--- config.mk ---
export PLATFORM = ihp-sg13g2
export DESIGN_NAME = score_sequencer
export DESIGN_NICKNAME = d
export VERILOG_FILES = /design/src/rtl/score_pkg.sv /design/src/rtl/score_beat_gen.sv /design/src/rtl/score_sequencer.sv
export SDC_FILE = /design/constraint.sdc
export NUM_CORES = 1
export LEC_CHECK = 0
export BUFFER_PORTS_ARGS = -buffer_cell sg13g2_buf_4
export CAP_MARGIN = 30
export CELL_PAD_IN_SITES_DETAIL_PLACEMENT = 0
export CELL_PAD_IN_SITES_GLOBAL_PLACEMENT = 1
export CORE_MARGIN = 24
export CORE_UTILIZATION = 40
export DETAILED_ROUTE_END_ITERATION = 10
export PLACE_DENSITY = 0.81
export SLEW_MARGIN = 20
export SYNTH_ARGS = -nofsm -noshare
export SYNTH_HDL_FRONTEND = slang
export SYNTH_HIERARCHICAL = 1
export SYNTH_SLANG_ARGS = --single-unit
--- constraint.sdc ---
create_clock -name clk -period 6.5 [get_ports clk]
set_input_delay 1.3 -clock clk [delete_from_list [all_inputs] [get_ports clk]]
set_output_delay 1.3 -clock clk [all_outputs]
set_load 0.01 [all_outputs]
--- src/rtl/score_pkg.sv ---
// Shared types and constants for the score playback controller.
package score_pkg;

  typedef enum logic [1:0] {
    IDLE = 2'd0,
    LOAD = 2'd1,
    HOLD = 2'd2,
    DONE = 2'd3
  } state_t;

  // A stored duration of zero marks the end of the score.
  localparam int END_MARKER_DUR = 0;

  localparam int DEF_ARRAY_SIZE = 256;
  localparam int DEF_POS_BITS   = 8;
  localparam int DEF_DUR_BITS   = 8;
  localparam int DEF_DIV_BITS   = 20;

endpackage

--- src/rtl/score_beat_gen.sv ---
// Tempo divider: produces one beat pulse every max(tick_div,1) enabled clocks.
module score_beat_gen
  import score_pkg::*;
#(
  parameter int DIV_BITS = DEF_DIV_BITS
) (
  input  logic                clk,
  input  logic                rst,
  input  logic                enable,
  input  logic                clear,
  input  logic [DIV_BITS-1:0] tick_div,
  output logic                beat
);

  logic [DIV_BITS-1:0] r_div;
  logic [DIV_BITS-1:0] w_last;

  // Terminal count; a zero divider behaves like one (beat every cycle).
  always_comb begin
    w_last = '0;
    if (tick_div != '0) w_last = tick_div - DIV_BITS'(1);
  end

  // Greater-or-equal so that shrinking tick_div mid-note beats immediately.
  assign beat = enable && !clear && (r_div >= w_last);

  // Divider count: cleared outside HOLD, frozen while paused, wraps on a beat.
  always_ff @(posedge clk or negedge rst) begin
    if (!rst) begin
      r_div <= '0;
    end else if (clear) begin
      r_div <= '0;
    end else if (enable) begin
      r_div <= beat ? '0 : r_div + DIV_BITS'(1);
    end
  end

endmodule

--- src/rtl/score_sequencer.sv ---
// Score playback controller: steps pos through the score, holding each note
// for its duration in tempo beats, with play/stop/pause/loop control.
module score_sequencer
  import score_pkg::*;
#(
  parameter int POS_BITS   = DEF_POS_BITS,
  parameter int ARRAY_SIZE = DEF_ARRAY_SIZE,
  parameter int DUR_BITS   = DEF_DUR_BITS,
  parameter int DIV_BITS   = DEF_DIV_BITS
) (
  input  logic                clk,
  input  logic                rst,
  input  logic                play,
  input  logic                stop,
  input  logic                pause,
  input  logic                loop_en,
  input  logic [DIV_BITS-1:0] tick_div,
  input  logic [DUR_BITS-1:0] note_dur,
  output logic [POS_BITS-1:0] pos,
  output logic                note_start,
  output logic                playing,
  output logic                done
);

  localparam logic [POS_BITS-1:0] LAST_POS = POS_BITS'(ARRAY_SIZE - 1);

  state_t              r_state, w_state_n;
  logic [POS_BITS-1:0] r_pos, w_pos_n;
  logic [DUR_BITS-1:0] r_rem, w_rem_n;
  logic                w_beat;
  logic                w_div_en;
  logic                w_div_clr;

  assign w_div_en  = (r_state == HOLD) && !pause;
  assign w_div_clr = (r_state != HOLD);

  score_beat_gen #(
    .DIV_BITS (DIV_BITS)
  ) u_beat (
    .clk      (clk),
    .rst      (rst),
    .enable   (w_div_en),
    .clear    (w_div_clr),
    .tick_div (tick_div),
    .beat     (w_beat)
  );

  // Next-state, position and remaining-beat logic; stop overrides everything.
  always_comb begin
    w_state_n = r_state;
    w_pos_n   = r_pos;
    w_rem_n   = r_rem;
    case (r_state)
      IDLE: begin
        w_pos_n = '0;
        if (play) w_state_n = LOAD;
      end
      LOAD: begin
        if (note_dur == DUR_BITS'(END_MARKER_DUR)) begin
          w_pos_n   = '0;
          w_state_n = loop_en ? LOAD : DONE;
        end else begin
          w_rem_n   = note_dur;
          w_state_n = HOLD;
        end
      end
      HOLD: begin
        if (w_beat) begin
          if (r_rem > DUR_BITS'(1)) begin
            w_rem_n = r_rem - DUR_BITS'(1);
          end else if (r_pos != LAST_POS) begin
            w_pos_n   = r_pos + POS_BITS'(1);
            w_state_n = LOAD;
          end else begin
            w_pos_n   = '0;
            w_state_n = loop_en ? LOAD : DONE;
          end
        end
      end
      DONE: begin
        w_state_n = IDLE;
      end
      default: begin
        w_state_n = IDLE;
        w_pos_n   = '0;
      end
    endcase
    if (stop) begin
      w_state_n = IDLE;
      w_pos_n   = '0;
      w_rem_n   = '0;
    end
  end

  // State, position and remaining-beat registers.
  always_ff @(posedge clk or negedge rst) begin
    if (!rst) begin
      r_state <= IDLE;
      r_pos   <= '0;
      r_rem   <= '0;
    end else begin
      r_state <= w_state_n;
      r_pos   <= w_pos_n;
      r_rem   <= w_rem_n;
    end
  end

  assign pos        = r_pos;
  assign note_start = (r_state == LOAD);
  assign playing    = (r_state == LOAD) || (r_state == HOLD);
  assign done       = (r_state == DONE);

endmodule
==> results of run 1 <==
## worst paths after layout
| check | slack (ns) | endpoint | cells after the start |
|---|---|---|---|
| worst max-delay path | 1.99 | r_rem[4] | 14 |
| worst min-delay path | 0.32 | pos[3] | 1 |
| worst max register to register | 3.58 | r_rem[4] | 13 |
| worst min register to register | 0.32 | pos[3] | 1 |
| max in group asynchronous | 4.56 | u_beat/r_div[6] | 4 |
| min in group asynchronous | 1.28 | pos[5] | 1 |
## per-stage QoR
| stage | instance area, µm² | power, mW |
|---|---|---|
| CTS | 6890 | 0.519 |
| global route | 6890 | 0.538 |
| floorplan | 6130 | 0.380 |
| detailed placement | 6750 | 0.414 |
| global placement | 6750 | 0.414 |
| finish | 6890 | 0.516 |
## worst max-delay path, cell delays in order
cell and delay (ns):
buf_4 0.06, nor3_1 0.32, nand3_1 0.40, nor3_2 0.30, a21o_1 0.18, o21ai_1 0.10, and4_1 0.11, a221oi_1 0.30
a22oi_1 0.17, nor4_2 0.38, nor3_1 0.20, a221oi_1 0.43, a21o_2 0.20, mux2_1 0.16
## routing by layer
layer / global-route usage (%) / vias to the layer above / routed length [µm]
Metal1: - / 1836 / -
Metal2: 14.8 / 1681 / 6490
Metal3: 9.66 / 62 / 5930
Metal4: 0.0771 / 2 / 412
Metal5: 0 / - / 6
## layout by cell type (no fill, tap or decap), drive strengths merged, types with 8 or more instances in the layout
cell type / Yosys / layout
a21o: 11 / 11
nor2: 39 / 39
nor3: 35 / 35
xnor2: 18 / 18
a22oi: 16 / 16
nand2: 37 / 37
or3: 12 / 12
nand3: 14 / 14
nor2b: 13 / 13
buf: 19 / 73
nor4: 16 / 16
dfrbpq: 38 / 38
inv: 32 / 34
a221oi: 17 / 17
o21ai: 61 / 61
nand2b: 8 / 8
and2: 8 / 8
a21oi: 37 / 37
## sequential cells by signal (all words and copies together) (netlist names)
name,count
r_rem,8
r_state,2
pos,8
u_beat/r_div,20
## cell families (layout without fill, tap and decap cells)
family                    after synthesis  after routing  synth area share, %
AOI/OAI and AO/OA                     142            142                 23.7
muxes                                   5              5                 1.48
DFF                                    38             38                 30.4
buffers and inverters                  51            107                 5.51
xor gates and xnor gates               22             22                 5.21
and+or+nand+nor                       209            209                 33.7
## area by class of cell
type	instances	area, µm²
clock buffer	9	131
clock inverter	2	10.9
fill	935	8030
inverter	32	174
multi-input combinational	378	3930
sequential	38	1860
timing repair buffer	64	784
## power by group through the flow
stage                     combinational [mW]  sequential (mW)  clock (mW)
after global placement                0.0807            0.333           0
after detailed placement              0.0808            0.333           0
after floorplan                       0.0482            0.332           0
after CTS                             0.0813            0.329       0.109
after global routing                  0.0907            0.330       0.118
final                                 0.0816            0.329       0.105
## synth_stat cells, types with 4 or more instances
cell type  instances  area [µm²]
a21oi_1           37         336
nand2_1           36         261
and4_1             6        87.1
xor2_1             4        58.1
dfrbpq_1          38        1860
nor4_1            11         120
nor2b_1           12         109
a221oi_1          17         247
xnor2_1           18         261
mux2_1             5        90.7
nand2b_1           8        72.6
or3_1             12         152
and3_1             5        63.5
inv_1             32         174
nor3_1            23         209
nor4_2             5         109
buf_1             16         116
a22oi_1           16         174
or2_1              6        54.4
and2_1             8        72.6
o21ai_1           61         553
nor3_2            12         196
nand3_1           14         127
nor2_1            37         269
a21o_1            10         127
nand4_1            6        65.3
==> impl_metrics.tcl, run 1 <==
set metrics [dict create \
    drv_fanout 0 \
    instances_no_fill 523 \
    netlist_area_um2 6130 \
    final.setup.tns_ns 0 \
    overflow 0 \
    swShare_pct 20.4 \
    pre_cts_slack_ns 1.80 \
    routabilityCongestion 0.502 \
    power_frac_seq_pct 63.9 \
    internal_power_uw 410 \
    critPathLaunch "tick_div[1]" \
    synth.distinct_cells 35 \
    clk_latency_ns 0.23 \
    outcome "finished, final reports clean" \
    switchingPower_uw 105 \
    core_um2 14900 \
    synth_seq_cells 38 \
    timing.hold.ws_ns 0.318 \
    drt_iter0_drc 277 \
    clk_pin_slew_ns 0.04 \
    setup_viol 0 \
    routed_via_density 6.85 \
    cp.arrival_ns 4.63 \
    diodes 0 \
    rsz0062_at_grt "no" \
    synth.net_count 501 \
    clk_path_buf_depth 2 \
    port_buffers 44 \
    worst_slew_pin_slew_ns 0.513 \
    cp.required_ns 6.61 \
    die_x_um 172 \
    crit_fanout 8 \
    grt_pass1_vias 3623 \
    vias 3581 \
    hold_viol 0 \
    clock_skew_ns 0.00505 \
    hold_buffers 0 \
    drive_above_1_share_pct 14.3 \
    clkPwrFrac_pct 20.3 \
    synthCells 467 \
    layout.nets 557 \
    tap_cells 0 \
    antenna_found_initial 0 \
    hp-class "flip-flop to flip-flop" \
    final_antenna_net_count 0 \
    detail_route.wirelength_um 12800 \
    cts_tree "done" \
    area_delta_synth_final_pct 12.4 \
    fmax_ghz 0.221 \
    placementRows 32 \
    ys_seq_area_share_pct 30.4 \
    dpl.hpwl_um 10300 \
    htreeDepth 3 \
    remaining_drc_errors 0 \
    p_comb_share_pct 15.8 \
    cts_post_setup_buffers_inserted 0 \
    place_inst 512 \
    firstDrtPassIters 4 \
    die_y_um 172 \
    die_area_um2 29500 \
    powerDensity_nw_per_um2 74.9 \
    ys_warn_count 4 \
    cts-buffers-inserted 9 \
    grt_max_degree 9 \
    final_util_pct 46.2 \
    worstSetupStartpointType "input port" \
    maxSlewHeadroom_pct 79.5 \
    routed_wire_length_per_instance_um 24.5 \
    p_leak_nw 526 \
    min_period_over_period_pct 69.5 \
    r2r-start "u_beat/r_div[0]" \
    syn_area_per_cell_um2 13.1 \
    slew_viol_final 0 \
    post_cts.resized_instances 0 \
    synth_top_flop_cell "dfrbpq_1" \
    hold_start "pos[3]" \
    clock-root-buffer "buf_4" \
    period_needed_ns 4.51 \
    maxCapViolations 0 \
    grt_pass1_wl_um 21100 \
    critPathCaptureType "flip-flop" \
    postLayoutSetupSlackWorst_ns 1.99 \
    cts.sinks 38 \
    start_util_pct 41.1 \
    ir_drop_mv 0.940 \
    ios 45 \
    path_class "input port to flip-flop" \
    grt_usage_pct 6.00 \
]
Power figures use the tool's default switching activity.
==> inputs of run 2 (changes only) <==
==> constraint.sdc (replaced) <==
create_clock -name clk -period 4.5 [get_ports clk]
set_input_delay 0.9 -clock clk [delete_from_list [all_inputs] [get_ports clk]]
set_output_delay 0.9 -clock clk [all_outputs]
set_load 0.01 [all_outputs]
==> run 2 against run 1 <==
Clock-buffer cell count did not move. Total power rose by 44%. Sequential power up 45%. Combinational power grew 45%. Worst setup slack worse by 1.3 ns. Largest power group unchanged. Critical path type unchanged.
==> impl_metrics.tcl, run 2 (synthesis results as in run 1) <==
set metrics [dict create \
    outcome "finished, final reports clean" \
    critPathCaptureType "flip-flop" \
    clk_pin_slew_ns 0.04 \
    diodes 0 \
    ir_drop_mv 1.53 \
    min_period_over_period_pct 85.9 \
    cts-buffers-inserted 9 \
    p_leak_nw 522 \
    fmax_ghz 0.259 \
    dpl.hpwl_um 10200 \
    clk_path_buf_depth 2 \
    hold_start "pos[7]" \
    cts_tree "done" \
    regMostFlops "u_beat/r_div" \
    hold_buffers 0 \
    overflow 0 \
    cp.required_ns 4.59 \
    postLayoutSetupSlackWorst_ns 0.636 \
    final_cell_area_um2 6900 \
    internal_power_uw 593 \
    clk_latency_ns 0.22 \
    ios 45 \
    r2r-start "u_beat/r_div[0]" \
    r2r_end "pos[5]" \
    most-common-layout-cells "61 x o21ai_1, 53 x buf_4, 38 x dfrbpq_1" \
    maxSlewHeadroom_pct 83.3 \
    cts.sinks 38 \
    port_buffers 44 \
    grt_max_degree 9 \
    slew_viol_final 0 \
    p_comb_share_pct 15.9 \
    cpMaxStageDelayCell "nand3_1" \
    maxCapViolations 0 \
    clkPwrFrac_pct 20.2 \
    start_util_pct 41.1 \
    htreeDepth 3 \
    drv_fanout 0 \
    largest_register_ffs 20 \
    period_needed_ns 3.86 \
    worst_r2r_path_depth 14 \
    routabilityCongestion 0.501 \
    clock_skew_ns 0.00589 \
    switchingPower_uw 151 \
    hold_viol 0 \
    antenna_found_initial 0 \
    final_util_pct 46.3 \
    vias 3517 \
    power_frac_seq_pct 63.9 \
    setup_viol 0 \
    firstDrtPassIters 4 \
    power_uw 744 \
    powerDensity_nw_per_um2 108 \
    layout.nets 559 \
    remaining_drc_errors 0 \
    post_cts.resized_instances 0 \
    placementRows 32 \
    critPathBufInv 1 \
    critPathLaunch "tick_div[1]" \
    path_class "input port to flip-flop" \
    cts_post_setup_buffers_inserted 0 \
    area_delta_synth_final_pct 12.7 \
    rsz0062_at_grt "no" \
    clock-root-buffer "buf_4" \
    cp.arrival_ns 3.96 \
    crit_fanout 8 \
    min_to "pos[7]" \
    swShare_pct 20.3 \
    crit_path_cell_trace "buf_4 -> nor3_1 -> nand3_1 -> nor3_2 -> mux2_1 -> o21ai_1 -> and4_1 -> a221oi_1 -> o21ai_1 -> nand3_1 -> nor3_1 -> nand3_1 -> nor2_1 -> nand2_1 -> o21ai_1" \
    layout_commonest_cell "o21ai_1" \
    die_y_um 172 \
    tap_cells 0 \
    final.setup.tns_ns 0 \
    detail_route.wirelength_um 12600 \
    drive_above_1_share_pct 14.3 \
    postPlaceCellArea_um2 6760 \
    routed_wire_length_per_instance_um 23.9 \
    worst_slew_pin_slew_ns 0.420 \
    pre_cts_slack_ns 0.390 \
    routed_via_density 6.70 \
    drt_iter0_drc 179 \
    final_antenna_net_count 0 \
    slowest_delay_ns 0.34 \
    crit_family "simple AND/OR/NAND/NOR gates" \
    die_area_um2 29500 \
    worstSetupStartpointType "input port" \
    core_um2 14900 \
    grt_usage_pct 5.92 \
    reg2reg_slack_ns 1.75 \
    grt_pass1_vias 3602 \
    min_path_cells 1 \
    grt_pass1_wl_um 20900 \
    die_x_um 172 \
    hp-class "flip-flop to flip-flop" \
]
-- run 2: cell count changes in the layout (fill, tap and decap cells not counted) --
cell / previous run / this run
buf_1: 20 / 22
-- run 2: worst reg2reg max path: cells and delay by family (launching register included) --
family	cells	stage delay, ns
simple gates	7	1.32
compound gates	7	1.02
flops	1	0.28
-- run 2: through the flow --
step | instances | hold slack, ns
after detailed placement | 514 | 0.308
after global placement | 514 | 0.305
after CTS | 525 | 0.328
after floorplan | 467 | 0.288
final | 525 | 0.321
after global routing | 525 | 0.340
-- run 2: final cells by class --
class                      instances  area, µm²
clock buffer                       9        131
clock inverter                     2       10.9
fill                             948       8020
inverter                          32        174
multi-input combinational        378       3930
sequential                        38       1860
timing repair buffer              66        798
-- run 2: power by group through the flow --
stage          Clock [mW]  Combinational, mW  Sequential, mW
6_report            0.150              0.118           0.476
5_1_grt             0.168              0.132           0.476
4_1_cts             0.153              0.118           0.475
3_5_place_dp            0              0.117           0.481
3_3_place_gp            0              0.117           0.481
2_1_floorplan           0             0.0696           0.479
-- run 2: worst max path at each step --
stage	cells past startpoint	to
after floorplan	14	r_rem[5]
after global routing	15	pos[7]
after CTS	15	pos[7]
after detailed placement	15	pos[3]
final	15	pos[5]
after global placement	15	pos[7]
-- run 2: per-layer routing --
layer / vias up / track usage (%) / wire (µm)
Metal2: 1603 / 14.6 / 6470
Metal3: 73 / 9.62 / 5820
Metal4: 0 / 0 / 271
Metal5: - / 0 / 0
Metal1: 1841 / - / -
==> inputs of run 3 (changes only) <==
--- a/config.mk
+++ b/config.mk
@@ -16,5 +16,4 @@
 export SLEW_MARGIN = 20
 export SYNTH_ARGS = -nofsm -noshare
 export SYNTH_HDL_FRONTEND = slang
-export SYNTH_HIERARCHICAL = 1
 export SYNTH_SLANG_ARGS = --single-unit
==> run 3 against run 2 <==
Synthesized area up 5.9%. Routed wire length up 11%. Clock power up 4%. First-iteration DRC count up 66%. Core utilization down 2.1 points. Non-clock buffer count up 8. Total power up 0.33%. Final area up 1.5%. Via count up 7.6%. Critical path type unchanged. Largest cell class unchanged.
==> impl_metrics.tcl, run 3 <==
set metrics [dict create \
    crit_path_cell_trace "buf_4 -> nor3_2 -> nand3_1 -> buf_1 -> nor3_2 -> mux2_2 -> a221oi_1 -> nand2_2 -> nor4_2 -> o21ai_1 -> buf_1 -> buf_1 -> a22oi_1 -> a21oi_1" \
    start_util_pct 40.9 \
    dpl.hpwl_um 11200 \
    drt_iter0_drc 298 \
    die_x_um 175 \
    cpMaxStageDelayCell "nor3_2" \
    ys_warn_count 1 \
    cts_post_setup_buffers_inserted 0 \
    final_util_pct 44.2 \
    cts.sinks 38 \
    internal_power_uw 592 \
    port_buffers 44 \
    rsz0062_at_grt "no" \
    routabilityCongestion 0.478 \
    cp.arrival_ns 3.32 \
    synth_seq_cells 38 \
    cts_tree "done" \
    placementRows 33 \
    grt_usage_pct 6.25 \
    cts-buffers-inserted 9 \
    final.setup.tns_ns 0 \
    area_delta_synth_final_pct 8.06 \
    clk_path_buf_depth 2 \
    outcome "finished, final reports clean" \
    die_y_um 175 \
    pre_cts_slack_ns 1.06 \
    min_period_over_period_pct 71.2 \
    clk_latency_ns 0.23 \
    setup_viol 0 \
    layout.nets 590 \
    vias 3783 \
    synth_area_leaders "dfrbpq_1 29%, o21ai_1 7.7%, nand2_1 6.0%" \
    power_frac_seq_pct 64.1 \
    clock-root-buffer "buf_4" \
    postLayoutSetupSlackWorst_ns 1.30 \
    ir_drop_mv 1.33 \
    yosysTopAreaCell "dfrbpq_1" \
    cp_common_cell "buf_1" \
    die_area_um2 30700 \
    crit_family "simple AND/OR/NAND/NOR gates" \
    syn_area_per_cell_um2 12.5 \
    critPathCaptureType "flip-flop" \
    yosysMostFrequentCell "o21ai_1" \
    synthCells 518 \
    core_um2 15900 \
    hp-class "flip-flop to flip-flop" \
    hold_buffers 0 \
    cp.required_ns 4.62 \
    regMostFlops "u_beat.r_div" \
    instances_no_fill 556 \
    netlist_area_um2 6490 \
    synth_top_area_share_pct 28.7 \
    maxCapViolations 0 \
    slew_viol_final 0 \
    clock_skew_ns 0.00578 \
    antenna_found_initial 0 \
    remaining_drc_errors 0 \
    crit_fanout 8 \
    hold_viol 0 \
    swShare_pct 20.6 \
    ios 45 \
    critPathBufInv 4 \
    period_needed_ns 3.20 \
    largest_register_ffs 20 \
    clkPwrFrac_pct 20.9 \
    grt_pass1_wl_um 22900 \
    diodes 0 \
    synth.net_count 552 \
    overflow 0 \
    p_comb_share_pct 15.0 \
    fmax_ghz 0.312 \
    routed_via_density 6.80 \
    grt_max_degree 9 \
    synth.distinct_cells 36 \
    drive_above_1_share_pct 11.9 \
    grt_pass1_vias 3588 \
    place_inst 545 \
    synth_top_flop_cell "dfrbpq_1" \
    worst_slew_pin_slew_ns 0.383 \
    ys_seq_area_share_pct 28.7 \
    switchingPower_uw 154 \
    slowest_delay_ns 0.23 \
    drv_fanout 0 \
    most-common-layout-cells "55 x o21ai_1, 54 x nand2_1, 53 x buf_4" \
    firstDrtPassIters 4 \
    clk_pin_slew_ns 0.04 \
    detail_route.wirelength_um 13900 \
    synth_commonest_cells "55 x o21ai_1, 54 x nand2_1, 38 x dfrbpq_1, 37 x a21oi_1, 32 x nor3_1" \
    post_cts.resized_instances 0 \
    powerDensity_nw_per_um2 106 \
    p_leak_nw 574 \
    layout_commonest_cell "o21ai_1" \
    path_class "input port to flip-flop" \
    worstSetupStartpointType "input port" \
    tap_cells 0 \
    final_antenna_net_count 0 \
    routed_wire_length_per_instance_um 25.1 \
    htreeDepth 3 \
    maxSlewHeadroom_pct 84.7 \
]
run 3: cell count changes in the layout (fill, tap and decap cells not counted), moves of 9 or more:
| cell | delta |
|---|---|
| nand3_1 | +13 |
| nor3_1 | +9 |
| and2_1 | +13 |
| nand2_1 | +18 |
| xnor2_1 | -13 |
| nor2_1 | -10 |
run 3: final timing paths:
| kind | startpoint | endpoint | slack, ns | depth (start not counted) |
|---|---|---|---|---|
| worst max-delay path | tick_div[2] | u_beat.r_div[13] | 1.30 | 14 |
| worst min-delay path | u_beat.r_div[2] | u_beat.r_div[2] | 0.33 | 2 |
| worst max register to register | u_beat.r_div[0] | u_beat.r_div[4] | 2.22 | 12 |
| worst min register to register | u_beat.r_div[2] | u_beat.r_div[2] | 0.33 | 2 |
| max in group asynchronous | rst | u_beat.r_div[6] | 3.09 | 3 |
| min in group asynchronous | rst | r_rem[1] | 0.89 | 1 |
run 3: worst min-delay path, cell delays in order, from the launching register on:
cell	delay (ns)
dfrbpq_1	0.19
xnor2_1	0.08
nor3_1	0.03
run 3: through the flow:
stage	hold slack, ns	total power, mW	instance area [µm²]
final	0.328	0.746	7010
after global routing	0.343	0.777	7010
after CTS	0.332	0.748	7010
after detailed placement	0.319	0.595	6870
after global placement	0.319	0.593	6870
after floorplan	0.301	0.549	6490
run 3: layer usage:
layer	GRT usage (%)	vias to the layer above	part of all wire [%]	wire length [µm]
Metal5	0	-	0	0
Metal1	-	1941	-	-
Metal3	8.81	116	41	5670
Metal2	17.1	1726	55	7720
Metal4	0.0438	0	4.0	551
run 3: power groups by stage:
stage / clock [mW] / sequential (mW) / combinational (mW)
after floorplan: 0 / 0.481 / 0.0677
after global placement: 0 / 0.484 / 0.109
after detailed placement: 0 / 0.484 / 0.111
after CTS: 0.159 / 0.479 / 0.111
after global routing: 0.174 / 0.479 / 0.124
final: 0.156 / 0.479 / 0.112
run 3: kinds of logic (layout without fill, tap and decap cells):
family | count (synthesis) | after routing | synth area share (%)
buffers and inverters | 78 | 116 | 9.93
AND/OR/NAND/NOR | 252 | 252 | 36.4
AO/OA/AOI/OAI | 137 | 137 | 21.6
XOR/XNOR | 6 | 6 | 1.34
multiplexers | 7 | 7 | 2.04
flip-flops | 38 | 38 | 28.7
run 3: final cells by class:
class | instances | area, µm²
clock buffers | 9 | 131
clock inverters | 2 | 10.9
fillers | 1011 | 8860
inverters | 31 | 169
multi-input cells | 402 | 3980
flip-flops and latches | 38 | 1860
repair buffers | 74 | 856
